[config.mk]
export PLATFORM = ihp-sg13g2
export DESIGN_NAME = sfp_status_led
export DESIGN_NICKNAME = d
export VERILOG_FILES = /design/src/rtl/sfp_status_led.sv
export SDC_FILE = /design/constraint.sdc
export NUM_CORES = 1
export LEC_CHECK = 0
export ABC_AREA = 1
export BUFFER_PORTS_ARGS = -buffer_cell sg13g2_buf_2
export CAP_MARGIN = 20
export CORE_ASPECT_RATIO = 1.5
export CORE_UTILIZATION = 40
export DETAILED_ROUTE_END_ITERATION = 8
export SLEW_MARGIN = 30
export SYNTH_ARGS = -nofsm -noshare
export SYNTH_HDL_FRONTEND = slang
export SYNTH_SLANG_ARGS = --single-unit
export TNS_END_PERCENT = 100
[constraint.sdc]
create_clock -name sysclk_100m -period 3.08 [get_ports sysclk_100m]
set_input_delay 0.77 -clock sysclk_100m [delete_from_list [all_inputs] [get_ports sysclk_100m]]
set_output_delay 0.77 -clock sysclk_100m [all_outputs]
set_load 0.03 [all_outputs]
[src/rtl/sfp_status_led.sv]
// Per-channel SFP link/activity status engine driving the board status LEDs.
// Each channel runs a small link FSM; a shared tick divider feeds activity
// stretch, flap hold and the slow/fast blink phases.
//
//   state      | meaning
//   -----------+-----------------------------------------------------------
//   ST_DOWN    | link down and hold window expired, LED off
//   ST_UP_IDLE | link up, no recent traffic, LED steady on
//   ST_UP_ACT  | link up, traffic seen within the stretch window, LED fast blink
//   ST_FLAP    | link just dropped, hold window running, LED slow blink

module sfp_status_led #(
    parameter int SFP_COUNT     = 2,
    parameter int LED_COUNT     = 4,
    parameter int TICK_DIV      = 100000,
    parameter int STRETCH_TICKS = 50,
    parameter int BLINK_TICKS   = 250,
    parameter int HOLD_TICKS    = 1000,
    parameter int DROP_CNT_W    = 8
) (
    input  logic                            sysclk_100m,
    input  logic                            sys_reset_n,
    input  logic [SFP_COUNT-1:0]            link_up,
    input  logic [SFP_COUNT-1:0]            rx_act,
    input  logic [SFP_COUNT-1:0]            tx_act,
    input  logic [1:0]                      led_mode,
    input  logic                            clr_drop,
    output logic [LED_COUNT-1:0]            sleds,
    output logic                            any_link_up,
    output logic [SFP_COUNT*DROP_CNT_W-1:0] link_drop_cnt
);

    localparam int TICK_W     = (TICK_DIV > 1) ? $clog2(TICK_DIV) : 1;
    localparam int FAST_TICKS = (BLINK_TICKS / 4 > 1) ? BLINK_TICKS / 4 : 1;
    localparam int BLINK_W    = $clog2(BLINK_TICKS + 1);
    localparam int TMR_MAX    = (STRETCH_TICKS > HOLD_TICKS) ? STRETCH_TICKS : HOLD_TICKS;
    localparam int TMR_W      = $clog2(TMR_MAX + 1);
    localparam int LED_CH     = (SFP_COUNT < LED_COUNT) ? SFP_COUNT : LED_COUNT;

    typedef enum logic [1:0] {
        ST_DOWN    = 2'd0,
        ST_UP_IDLE = 2'd1,
        ST_UP_ACT  = 2'd2,
        ST_FLAP    = 2'd3
    } ch_state_t;

    logic [TICK_W-1:0]     tick_cnt_q;
    logic                  tick;
    logic [BLINK_W-1:0]    slow_cnt_q;
    logic [BLINK_W-1:0]    fast_cnt_q;
    logic                  slow_q;
    logic                  fast_q;

    logic [SFP_COUNT-1:0]  sync_q;
    logic [SFP_COUNT-1:0]  lu_s_q;
    logic [SFP_COUNT-1:0]  lu_prev_q;
    logic [SFP_COUNT-1:0]  drop;
    logic [SFP_COUNT-1:0]  act;

    ch_state_t             state_q    [SFP_COUNT];
    logic [TMR_W-1:0]      tmr_q      [SFP_COUNT];
    logic [DROP_CNT_W-1:0] drop_cnt_q [SFP_COUNT];

    logic                  alarm;
    logic [LED_COUNT-1:0]  sleds_d;
    logic [LED_COUNT-1:0]  sleds_q;
    logic                  any_q;

    assign tick = (tick_cnt_q == TICK_W'(TICK_DIV - 1));
    assign act  = rx_act | tx_act;
    assign drop = lu_prev_q & ~lu_s_q;

    always_ff @(posedge sysclk_100m or negedge sys_reset_n) begin
        if (!sys_reset_n) begin
            tick_cnt_q <= '0;
        end else if (tick) begin
            tick_cnt_q <= '0;
        end else begin
            tick_cnt_q <= tick_cnt_q + TICK_W'(1);
        end
    end

    always_ff @(posedge sysclk_100m or negedge sys_reset_n) begin
        if (!sys_reset_n) begin
            slow_cnt_q <= '0;
            fast_cnt_q <= '0;
            slow_q     <= 1'b0;
            fast_q     <= 1'b0;
        end else if (tick) begin
            if (slow_cnt_q == BLINK_W'(BLINK_TICKS - 1)) begin
                slow_cnt_q <= '0;
                slow_q     <= ~slow_q;
            end else begin
                slow_cnt_q <= slow_cnt_q + BLINK_W'(1);
            end
            if (fast_cnt_q == BLINK_W'(FAST_TICKS - 1)) begin
                fast_cnt_q <= '0;
                fast_q     <= ~fast_q;
            end else begin
                fast_cnt_q <= fast_cnt_q + BLINK_W'(1);
            end
        end
    end

    // lu_prev_q resets low so a channel that comes out of reset down never
    // registers a phantom drop.
    always_ff @(posedge sysclk_100m or negedge sys_reset_n) begin
        if (!sys_reset_n) begin
            sync_q    <= '0;
            lu_s_q    <= '0;
            lu_prev_q <= '0;
        end else begin
            sync_q    <= link_up;
            lu_s_q    <= sync_q;
            lu_prev_q <= lu_s_q;
        end
    end

    // One timer per channel serves as stretch counter in ST_UP_ACT and as
    // hold counter in ST_FLAP; the two are never live at once.
    always_ff @(posedge sysclk_100m or negedge sys_reset_n) begin
        if (!sys_reset_n) begin
            for (int i = 0; i < SFP_COUNT; i++) begin
                state_q[i] <= ST_DOWN;
                tmr_q[i]   <= '0;
            end
        end else begin
            for (int i = 0; i < SFP_COUNT; i++) begin
                case (state_q[i])
                    ST_DOWN: begin
                        if (lu_s_q[i]) begin
                            state_q[i] <= ST_UP_IDLE;
                        end
                    end
                    ST_UP_IDLE: begin
                        if (!lu_s_q[i]) begin
                            state_q[i] <= ST_FLAP;
                            tmr_q[i]   <= TMR_W'(HOLD_TICKS);
                        end else if (act[i]) begin
                            state_q[i] <= ST_UP_ACT;
                            tmr_q[i]   <= TMR_W'(STRETCH_TICKS);
                        end
                    end
                    ST_UP_ACT: begin
                        if (!lu_s_q[i]) begin
                            state_q[i] <= ST_FLAP;
                            tmr_q[i]   <= TMR_W'(HOLD_TICKS);
                        end else if (act[i]) begin
                            tmr_q[i]   <= TMR_W'(STRETCH_TICKS);
                        end else if (tick) begin
                            if (tmr_q[i] <= TMR_W'(1)) begin
                                state_q[i] <= ST_UP_IDLE;
                                tmr_q[i]   <= '0;
                            end else begin
                                tmr_q[i]   <= tmr_q[i] - TMR_W'(1);
                            end
                        end
                    end
                    ST_FLAP: begin
                        if (lu_s_q[i]) begin
                            state_q[i] <= ST_UP_IDLE;
                            tmr_q[i]   <= '0;
                        end else if (tick) begin
                            if (tmr_q[i] <= TMR_W'(1)) begin
                                state_q[i] <= ST_DOWN;
                                tmr_q[i]   <= '0;
                            end else begin
                                tmr_q[i]   <= tmr_q[i] - TMR_W'(1);
                            end
                        end
                    end
                    default: begin
                        state_q[i] <= ST_DOWN;
                        tmr_q[i]   <= '0;
                    end
                endcase
            end
        end
    end

    always_ff @(posedge sysclk_100m or negedge sys_reset_n) begin
        if (!sys_reset_n) begin
            for (int i = 0; i < SFP_COUNT; i++) begin
                drop_cnt_q[i] <= '0;
            end
        end else begin
            for (int i = 0; i < SFP_COUNT; i++) begin
                if (clr_drop) begin
                    drop_cnt_q[i] <= drop[i] ? DROP_CNT_W'(1) : '0;
                end else if (drop[i] && (drop_cnt_q[i] != '1)) begin
                    drop_cnt_q[i] <= drop_cnt_q[i] + DROP_CNT_W'(1);
                end
            end
        end
    end

    always_comb begin
        alarm = 1'b0;
        for (int i = 0; i < SFP_COUNT; i++) begin
            if ((state_q[i] == ST_DOWN) || (state_q[i] == ST_FLAP)) begin
                alarm = 1'b1;
            end
        end
    end

    always_comb begin
        sleds_d = '0;
        case (led_mode)
            2'd0: begin
                for (int i = 0; i < LED_CH; i++) begin
                    case (state_q[i])
                        ST_UP_IDLE: sleds_d[i] = 1'b1;
                        ST_UP_ACT:  sleds_d[i] = fast_q;
                        ST_FLAP:    sleds_d[i] = slow_q;
                        default:    sleds_d[i] = 1'b0;
                    endcase
                end
                // Spare top LED doubles as a heartbeat.
                if (LED_COUNT > SFP_COUNT) begin
                    sleds_d[LED_COUNT-1] = slow_q;
                end
            end
            2'd1:    sleds_d = alarm ? {LED_COUNT{slow_q}} : {LED_COUNT{1'b1}};
            2'd2:    sleds_d = {LED_COUNT{1'b1}};
            default: sleds_d = '0;
        endcase
    end

    always_ff @(posedge sysclk_100m or negedge sys_reset_n) begin
        if (!sys_reset_n) begin
            sleds_q <= '0;
            any_q   <= 1'b0;
        end else begin
            sleds_q <= sleds_d;
            any_q   <= |lu_s_q;
        end
    end

    assign sleds       = sleds_q;
    assign any_link_up = any_q;

    for (genvar g = 0; g < SFP_COUNT; g++) begin : g_drop_cnt
        assign link_drop_cnt[g*DROP_CNT_W +: DROP_CNT_W] = drop_cnt_q[g];
    end

endmodule

== Word-level counts from Yosys, hierarchy flattened ==
Index checks and enable logic that the tools add are counted.
Operators by class
  add/subtract/negate cells: 7
  $lt $le $gt $ge: 2
  eq/ne operators: 27
  multiplexer cells: 55
  bitwise logic cells: 5
  reductions and logical operators: 18
Operator list (number)
  two-way mux 10 bit: 14
  case mux 10 bit (3 select lines): 2
  two-way mux 8 bit: 6
  two-way mux 2 bit: 20
  inequality test 3 bit, second input constant: 12
  adder 8 x 1 -> 8 bit, second input constant: 4
  <= comparator 10 x 1 -> 1 bit, second input constant: 2
  subtractor 10 x 1 -> 10 bit, second input constant: 2
  adder 17 x 1 -> 17 bit, second input constant: 1
  == test 17 bit, second input constant: 1
  two-way mux 17 bit: 1
  inequality test 8 bit, second input constant: 2
  case mux 2 bit (4 select lines): 2
  AND reduction 7 bit: 2
  == test 2 bit, second input constant: 5
  case mux 1 bit (3 select lines): 3
  == test 8 x 6 -> 1 bit, second input constant: 1
  == test 8 bit, second input constant: 1
  AND reduction 2 bit: 4
  == test 2 x 1 -> 1 bit, second input constant: 3
  logical NOT 2 bit: 3
  case mux 2 bit (3 select lines): 1
  nonzero test 3 bit: 2
  two-way mux 1 bit: 4
  other kinds (11): 16
Storage, ports and cells
  register bits after elaboration: 86
  output and inout port bits: 21
  word-level logic and storage cells: 130

== Logic depth before layout (Yosys ltp) ==
Gate-level depths: netlist of run 1.
  depth after elaboration: 6
  depth in mapped cells: 13

== Worst setup path before layout of run 1 ==
OpenSTA, ideal clock, no wires.
  kind: input port to flip-flop
  start: in rx_act[0]
  end: reg tmr_q[17] (netlist bit)
  arrival: 1.482 ns
  required time: 2.963 ns
  path slack: 1.481 ns
  cell stages on the path: 6
  path buffers: 0
  path through: nor2_1 -> nand2_1 -> a21oi_1 -> inv_1 -> o21ai_1 -> a21o_1
On the way
  word-level cells in the longest chain between the ends: 4
  elaborated cells on any way between the ends: 6
  classes of those cells: 1 x eq/ne; 3 x mux; 1 x bitwise; 1 x reduce/logical
RTL lines
  from (decl): RTL line 24  | input logic [SFP_COUNT-1:0] rx_act,
  OR 2 bit *: RTL line 70  | assign act = rx_act | tx_act;
  two-way mux 10 bit: RTL line 148  | end else if (act[i]) begin
  two-way mux 10 bit: RTL line 145  | if (!lu_s_q[i]) begin
  case mux 10 bit (3 select lines): RTL line 129  | case (state_q[i])
  to (signal, indexed assignment): RTL line 147  | tmr_q[i] <= TMR_W'(HOLD_TICKS);
  to (signal, indexed assignment): RTL line 149  | tmr_q[i] <= TMR_W'(STRETCH_TICKS);
  to (signal, indexed assignment): RTL line 155  | tmr_q[i] <= tmr_q[i] - TMR_W'(1);
  to (decl): RTL line 61  | logic [TMR_W-1:0] tmr_q [SFP_COUNT];
Every way passes the cells marked *; elsewhere a longest branch is shown, timed or not.
A chain may end at the register's enable or synchronous reset.

== Worst setup path after layout of run 1 ==
  start: reg tick_cnt_q[0]
  end: reg slow_cnt_q[5]
On the way
  word-level cells in the longest chain between the ends: 1
RTL lines
  from (decl): RTL line 47  | logic [TICK_W-1:0] tick_cnt_q;
  from (signal assigned): RTL line 79  | tick_cnt_q <= tick_cnt_q + TICK_W'(1);
  == test 17 bit: RTL line 69  | assign tick = (tick_cnt_q == TICK_W'(TICK_DIV - 1));
  to (signal assigned): RTL line 94  | slow_cnt_q <= slow_cnt_q + BLINK_W'(1);
  to (decl): RTL line 49  | logic [BLINK_W-1:0] slow_cnt_q;
No other way between the ends.

==> out/qor.csv, run 1 <==
stage,metric,value,unit
outcome,status,"complete, but fails checks",
outcome,failed_checks,max-fanout violations,
global_routing,grt_pass1_vias,3654,
final_layout,design_area,9030,um^2
routing,antenna_left,0,
final_layout,utilization,0.466,
global_routing,grt_remaining_overflow,0,
routing,num_vias,3616,
critical_path,reg2reg_from,tick_cnt_q[0],
sta,worst_pin_slew,0.302,ns
routing,routed_wl,12700,um
final_layout,nets,592,
critical_path,max_stage_delay,0.21,ns
clocking,cts_tree,done,
global_routing,grt_pass1_wl,21700,um
sta,fin_crit,1.84,ns
power,p_per_area,373,nW/um^2
floorplan,start_util,0.406,
synth,yosys.area_share.simple,0.267,
power,p_leak,692,nW
critical_path,worstSetupStartpoint,tick_cnt_q[0],
synth,ys_types,28,
clocking,holdBufCountCts,0,
global_routing,grtUsageTotal,0.0595,
critical_path,crit_required,3.22,ns
critical_path,timing.rr.end,slow_cnt_q[5],
place,dp_slack,1.26,ns
sta,setup_viol,0,
sta,fmax,545,MHz
final_layout,fillers,1153,
floorplan,die_w,149,um
global_routing,antenna_found_initial,0,
clocking,insertion_delay,0.29,ns
synth,yosysSeqAreaShare,0.536,
sta,rsz0062_at_grt,false,
synth,postSynthAreaPerCell,15.1,um^2
critical_path,cp_cell_sequence,nand2_2 -> nor2_1 -> nand2_1 -> nor3_1 -> nand2_2 -> buf_1 -> buf_1 -> nor3_2 -> inv_1 -> nor3_2 -> nand2_1 -> a221oi_1,
final_layout,n_antenna_cell,0,
clocking,h-tree-depth,4,
sta,drv_fanout,1,
synth,yosysWarnings,1,
synth,synth_mux_area_frac,0.00231,
final_layout,drive_gt1_frac,0.107,
place,port_buffers,31,
synth,synthCells,519,
clocking,postCtsSetupRepairBufs,0,
clocking,numClockSinks,86,
sta,max_slew_margin,0.880,
worst_hold_path,hold_end,lu_s_q[0],
routing,dr.pass1.iters,6,
critical_path,r2r_setup_slack,1.24,ns
floorplan,tap_cells,0,
place,gp_congestion,0.468,
critical_path,crit_family,simple AND/OR/NAND/NOR gates,
clocking,root_buffer,buf_8,
critical_path,r2r.worst_path.cells,12,
clocking,cts_made_buffers,17,
clocking,cts_buffer_depth,2,
worst_hold_path,hp-class,reg2reg,
routing,vias_per_cell,6.14,
critical_path,critical_path_class,reg2reg,
floorplan,die-area,30900,um^2
worst_hold_path,whs_path_depth,0,
floorplan,ios,32,
floorplan,die_y,207,um
synth,synthXorXnorAreaFrac,0.0333,
synth,synth_comb_area_leader,simple AND/OR/NAND/NOR gates,
synth,synth_compound_area_frac,0.103,
sta,setup_slack,1.24,ns
critical_path,slowest_stage,dfrbpq_1,
critical_path,cp-start-kind,register,
power,worst_ir_drop_vdd,4.06,mV
clocking,ctsResizeCount,0,
synth,synth-seq-cells,86,
sta,clock_skew,0.00962,ns
synth,mappedNetlistNets,530,
critical_path,cp_max_fo,8,
worst_hold_path,worstHoldStart,sync_q[0],
sta,final_max_slew_viol_count,0,
sta,finalHoldViolations,0,
power,power.total,3.36,mW
routing,wire_per_inst,21.6,um
floorplan,rows,45,
place,place_area,8220,um^2
synth,synth_area,7860,um^2
job,cap_violations,0,
floorplan,core_area,19400,um^2
final_layout,final_cell_mix,"dfrbpq_1, inv_1, nand2_1, nor2_1, a21oi_1",
routing,drc_errors,0,
sta,min_period_over_period,0.596,
clocking,clkTransAtPathRegs,0.03,ns
final_layout,mostFrequentLayoutCell,dfrbpq_1,
final_layout,area_delta_synth_final,14.9,%
sta,fin_tns_setup,0,ns
global_routing,grt_max_degree,17,
place,place_hpwl,10000,um
critical_path,cp-end-kind,register,
critical_path,cp.arrival,1.98,ns
critical_path,path_buf_inv,3,
routing,drtIter0Drc,205,
[final cells by class]
| cell class | count | area [um^2] | share of cell area |
|---|---|---|---|
| clock buffers | 17 | 749 | 0.0830 |
| clock inverters | 10 | 54.4 | 0.00603 |
| inverters | 74 | 405 | 0.0448 |
| multi-input cells | 352 | 3190 | 0.353 |
| flip-flops and latches | 86 | 4210 | 0.467 |
| repair buffers | 50 | 419 | 0.0464 |
[cell families (layout without fill, tap and decap cells)]
family	count (synthesis)	after routing
mux	1	1
compound gates	85	85
flops	86	86
buf+inv	81	151
simple gates	248	248
xor+xnor	18	18
[where the power goes]
| group | internal [mW] | switching, mW |
|---|---|---|
| sequential | 1.70 | 0.0863 |
| combinational | 0.163 | 0.283 |
| clock | 0.786 | 0.343 |
[routing by layer]
metal | GRT usage | vias up | routed length [um]
Metal4 | 0.000733 | 0 | 507
Metal5 | 0 | - | 0
Metal1 | - | 1906 | -
Metal3 | 0.0839 | 101 | 4840
Metal2 | 0.162 | 1609 | 7370
[cell usage after synthesis, drive strengths merged]
master | count | share of area
dfrbpq | 86 | 0.54
nand2 | 75 | 0.072
inv | 74 | 0.052
nor2 | 68 | 0.064
a21oi | 38 | 0.044
nor3 | 38 | 0.049
o21ai | 36 | 0.042
nand3 | 17 | 0.020
xnor2 | 16 | 0.030
nor2b | 14 | 0.017
nand2b | 12 | 0.014
nor4 | 9 | 0.012
buf | 7 | 0.0067
nand4 | 7 | 0.0097
a22oi | 6 | 0.0083
and2 | 6 | 0.0069
a221oi | 4 | 0.0074
xor2 | 2 | 0.0037
a21o | 1 | 0.0016
and3 | 1 | 0.0016
mux2 | 1 | 0.0023
nand3b | 1 | 0.0016
[worst max-delay path by stage]
stage | endpoint | slack, ns | cells past startpoint
after floorplan | tmr_q[17] | 1.48 | 6
after global placement | fast_cnt_q[6] | 1.33 | 4
after detailed placement | slow_cnt_q[5] | 1.26 | 12
after CTS | slow_cnt_q[5] | 1.25 | 12
after global routing | fast_cnt_q[5] | 1.04 | 13
final | slow_cnt_q[5] | 1.24 | 12
[registers in the layout (all words and copies together) (netlist names), 2 cells and up]
name           count
tmr_q             20
tick_cnt_q        17
link_drop_cnt     16
fast_cnt_q         8
slow_cnt_q         8
sleds              4
state_q            4
lu_prev_q          2
lu_s_q             2
sync_q             2
[stage by stage]
stage / instances / hold slack [ns]
floorplan: 519 / 0.184
global placement: 562 / 0.185
global route: 589 / 0.201
CTS: 589 / 0.196
finish: 589 / 0.196
detailed placement: 562 / 0.185
Note: power is estimated with default switching activity, not from simulation.
==> inputs of run 2 (changes only) <==
clock period = 1.9 ns   (was 3.08 ns; I/O delays follow)
==> run 2 against run 1 <==
The run still ends with max-fanout violations unresolved. Routed wire length grew 0.28%. Cell area grew 0.66%. Critical path type unchanged. Worst hold slack lost 0.0027 ns. Via count grew 0.69%. First-iteration DRC count shrank 1.5%. Largest power group unchanged. Flip-flop and latch count is the same.
==> out/qor.csv, run 2 (synthesis gave the netlist of run 1 again) <==
stage,metric,value,unit
outcome,status,"complete, but fails checks",
outcome,failed_checks,max-fanout violations,
global_routing,grt_max_degree,17,
critical_path,critical_path_class,reg2reg,
routing,routed_wl,12700,um
final_layout,mostFrequentLayoutCell,dfrbpq_1,
final_layout,fillers,1125,
clocking,root_buffer,buf_8,
routing,num_vias,3641,
final_layout,layout.cells.non_filler,597,
critical_path,cp.arrival,1.83,ns
floorplan,tap_cells,0,
worst_hold_path,hp-class,reg2reg,
routing,antenna_left,0,
power,seq_power_share,0.529,
final_layout,drive_gt1_frac,0.107,
sta,fin_crit,1.68,ns
place,placed_cells,570,
clocking,cts_buffer_depth,2,
final_layout,nets,600,
global_routing,grt_remaining_overflow,0,
clocking,cts_made_buffers,17,
clocking,clkTransAtPathRegs,0.03,ns
final_layout,area_delta_synth_final,15.7,%
place,port_buffers,31,
power,switchingPower,1.17,mW
sta,worst_pin_slew,0.301,ns
clocking,ctsResizeCount,0,
sta,min_period_over_period,0.884,
global_routing,grt_pass1_wl,21200,um
sta,clock_skew,0.00863,ns
floorplan,start_util,0.406,
sta,rsz0062_at_grt,false,
clocking,insertion_delay,0.30,ns
job,cap_violations,0,
routing,drtIter0Drc,202,
sta,finalHoldViolations,0,
power,combPwrFrac,0.134,
critical_path,cp-start-kind,register,
global_routing,antenna_found_initial,0,
critical_path,endpoint,slow_cnt_q[5],
power,worst_ir_drop_vdd,8.20,mV
clocking,cts_tree,done,
critical_path,r2r.worst_path.cells,11,
sta,max_slew_margin,0.880,
sta,fmax,595,MHz
critical_path,timing.rr.end,slow_cnt_q[5],
routing,vias_per_cell,6.10,
final_layout,largest_register_ffs,20,
sta,setup_viol,0,
routing,drc_errors,0,
floorplan,ios,32,
floorplan,die-area,30900,um^2
final_layout,final_cell_mix,"dfrbpq_1, inv_1, nand2_1, nor2_1, a21oi_1",
final_layout,top_register,tmr_q,
power,p_int,4.30,mW
routing,dr.pass1.iters,4,
final_layout,n_antenna_cell,0,
floorplan,die_y,207,um
place,gp_congestion,0.470,
clocking,holdBufCountCts,0,
sta,final_max_slew_viol_count,0,
critical_path,worstSetupStartpoint,tick_cnt_q[0],
sta,fin_tns_setup,0,ns
clocking,numClockSinks,86,
power,clkPwrFrac,0.337,
power,p_leak,694,nW
critical_path,cp_max_fo,8,
critical_path,reg2reg_from,tick_cnt_q[0],
critical_path,cp-end-kind,register,
sta,drv_fanout,1,
critical_path,crit_required,2.05,ns
clocking,h-tree-depth,4,
floorplan,rows,45,
clocking,postCtsSetupRepairBufs,0,
routing,wire_per_inst,21.4,um
floorplan,die_w,149,um
global_routing,grtUsageTotal,0.0591,
global_routing,grt_pass1_vias,3607,
sta,holdWs,0.194,ns
place,place_hpwl,9980,um
floorplan,core_area,19400,um^2
power,sw_frac_of_total,0.213,
critical_path,r2r_setup_slack,0.22,ns
power,p_per_area,601,nW/um^2
## run 2: final cells by class
class	instances	area [um^2]	share of cell area
clock buffer	17	749	0.0825
clock inverter	10	54.4	0.00599
inverter	74	405	0.0445
multi-input combinational	352	3190	0.351
sequential	86	4210	0.464
timing repair buffer	58	479	0.0527
## run 2: layer usage
metal,track usage,share of wire,vias up,wire [um]
Metal2,0.162,0.59,1652,7530
Metal5,0,0.00024,-,3
Metal1,-,-,1919,-
Metal3,0.0824,0.38,68,4790
Metal4,0.000440,0.034,2,427
## run 2: worst min-delay path by stage
stage              start         to  slack [ns]  cells past startpoint
6_report       sync_q[0]  lu_s_q[0]        0.19                      0
5_1_grt        sync_q[0]  lu_s_q[0]        0.20                      0
4_1_cts        sync_q[0]  lu_s_q[0]        0.20                      0
3_5_place_dp   sync_q[0]  lu_s_q[0]        0.19                      0
3_3_place_gp   sync_q[0]  lu_s_q[0]        0.19                      0
2_1_floorplan  sync_q[0]  lu_s_q[0]        0.18                      0
## run 2: critical path: stages (launching register included)
cell and delay [ns]:
dfrbpq_1 0.21, nand2_2 0.08, nor2_1 0.09, nand2_1 0.13, nor3_1 0.14, nand2_2 0.08
buf_1 0.16, nor3_2 0.17, inv_1 0.07, nor3_2 0.15, nand2_1 0.11, a221oi_1 0.14
## run 2: stage by stage
stage                      util  worst slack [ns]  cell area (um^2)  power, mW
after floorplan               -             0.501              7860       3.42
after global placement    0.428             0.289              8280       3.63
after detailed placement  0.428             0.239              8280       3.64
after CTS                 0.470             0.218              9090       5.50
after global routing      0.470            0.0169              9090       5.68
final                     0.470             0.220              9090       5.46
## run 2: power groups by stage
stage	clock network, mW	registers, mW	logic, mW
global route	1.94	2.92	0.830
detailed placement	0	2.91	0.726
global placement	0	2.91	0.719
CTS	1.88	2.89	0.731
floorplan	0	2.89	0.529
finish	1.84	2.89	0.733
==> inputs of run 3 (changes only) <==
clock period = 1.7 ns   (was 1.9 ns; I/O delays follow)
==> run 3 against run 2 <==
The flow still finishes with violations (max-fanout violations). Global-route usage barely moved. Maximum frequency rose by 8.6%. Via count rose by 0.71%.
==> out/qor.csv, run 3 (synthesis gave the netlist of run 1 again) <==
stage,metric,value,unit
outcome,status,"complete, but fails checks",
outcome,failed_checks,max-fanout violations,
clocking,holdBufCountCts,0,
place,gp_congestion,0.477,
power,seq_power_share,0.530,
power,power.total,6.10,mW
power,combPwrFrac,0.133,
power,clkPwrFrac,0.337,
power,p_leak,688,nW
sta,min_period_over_period,0.910,
final_layout,design_area,9210,um^2
final_layout,layout.cells.non_filler,610,
global_routing,grt_pass1_vias,3606,
final_layout,nets,613,
critical_path,r2r.worst_path.cells,11,
global_routing,grt_max_degree,17,
floorplan,ios,32,
place,place_hpwl,10200,um
clocking,root_buffer,buf_8,
final_layout,area_delta_synth_final,17.2,%
critical_path,crit_required,1.84,ns
sta,drv_fanout,1,
global_routing,antenna_found_initial,0,
global_routing,grt_pass1_wl,21300,um
clocking,h-tree-depth,4,
final_layout,drive_gt1_frac,0.116,
final_layout,mostFrequentLayoutCell,dfrbpq_1,
routing,routed_wl,13000,um
final_layout,multi_input_area,3200,um^2
place,placed_cells,577,
critical_path,critical_path_class,reg2reg,
floorplan,tap_cells,0,
place,place_area,8340,um^2
routing,drtIter0Drc,182,
global_routing,grtUsageTotal,0.0596,
clocking,cts_buffer_depth,2,
place,port_buffers,31,
routing,wire_per_inst,21.3,um
final_layout,largest_register_ffs,20,
routing,drc_errors,0,
power,p_per_area,662,nW/um^2
sta,finalHoldViolations,0,
clocking,cts_made_buffers,17,
floorplan,start_util,0.406,
sta,fin_crit,1.55,ns
sta,fmax,646,MHz
routing,antenna_left,0,
clocking,clkTransAtPathRegs,0.03,ns
floorplan,die-area,30900,um^2
sta,clock_skew,0.00784,ns
final_layout,top_register,tmr_q,
power,worst_ir_drop_vdd,10.2,mV
critical_path,cp.arrival,1.69,ns
sta,fin_tns_setup,0,ns
routing,dr.pass1.iters,4,
routing,vias_per_cell,6.01,
floorplan,die_y,207,um
global_routing,grt_remaining_overflow,0,
sta,final_max_slew_viol_count,0,
clocking,insertion_delay,0.29,ns
power,switchingPower,1.29,mW
clocking,numClockSinks,86,
critical_path,cp-end-kind,register,
critical_path,cp_max_fo,8,
final_layout,fillers,1107,
floorplan,rows,45,
worst_hold_path,whs_path_depth,0,
floorplan,core_area,19400,um^2
critical_path,cp-start-kind,register,
job,cap_violations,0,
routing,num_vias,3667,
final_layout,regArea,4210,um^2
power,sw_frac_of_total,0.212,
power,p_int,4.80,mW
sta,max_slew_margin,0.879,
final_layout,n_antenna_cell,0,
sta,holdWs,0.192,ns
worst_hold_path,hp-class,reg2reg,
sta,setup_viol,0,
floorplan,die_w,149,um
clocking,cts_tree,done,
final_layout,final_cell_mix,"dfrbpq_1, inv_1, nand2_1, nor2_1, a21oi_1",
sta,rsz0062_at_grt,false,
sta,worst_pin_slew,0.304,ns
## run 3: stage by stage
step / worst slack [ns] / util
after floorplan: 0.301 / -
after global placement: 0.151 / 0.431
after detailed placement: 0.0618 / 0.431
after CTS: 0.0256 / 0.472
after global routing: 0.0125 / 0.476
final: 0.152 / 0.476
## run 3: area by class of cell
class | instances | area share
Sequential cell | 86 | 0.457
Multi-Input combinational cell | 352 | 0.348
Clock buffer | 17 | 0.0814
Timing Repair Buffer | 71 | 0.0634
Inverter | 74 | 0.0439
Clock inverter | 10 | 0.00591
## run 3: final timing paths
check | startpoint | end | slack [ns]
max | tick_cnt_q[0] | slow_cnt_q[5] | 0.15
min | sync_q[0] | lu_s_q[0] | 0.19
max reg2reg | tick_cnt_q[0] | slow_cnt_q[5] | 0.15
min reg2reg | sync_q[0] | lu_s_q[0] | 0.19
max in group asynchronous | sys_reset_n | link_drop_cnt[7] | 0.88
min in group asynchronous | sys_reset_n | tick_cnt_q[16] | 0.35
## run 3: power by group through the flow
stage | combinational [mW] | sequential, mW | clock (mW)
floorplan | 0.591 | 3.23 | 0
global placement | 0.799 | 3.25 | 0
detailed placement | 0.813 | 3.26 | 0
CTS | 0.816 | 3.23 | 2.10
global route | 0.929 | 3.26 | 2.16
finish | 0.810 | 3.23 | 2.05
## run 3: repair_timing
item | CTS | global route
endpoints found under the setup margin | 0 | 7
resized for setup | 0 | 5
setup buffers | 0 | 6
## run 3: critical path, stage by stage, from the launching register on
cell and delay, ns:
dfrbpq_1 0.21, nand2_2 0.08, nor2_1 0.10, nand2_2 0.10, nor3_2 0.09, nand2_2 0.09, buf_4 0.12, nor3_2 0.15
inv_1 0.07, nor3_2 0.16, nand2_2 0.08, a221oi_1 0.15
## run 3: per-layer routing
layer,GRT usage,routed length [um],up-vias,share of wire
Metal5,0,48,-,0.0037
Metal2,0.163,7540,1623,0.58
Metal4,0.00147,575,5,0.044
Metal3,0.0827,4820,94,0.37
Metal1,-,-,1945,-
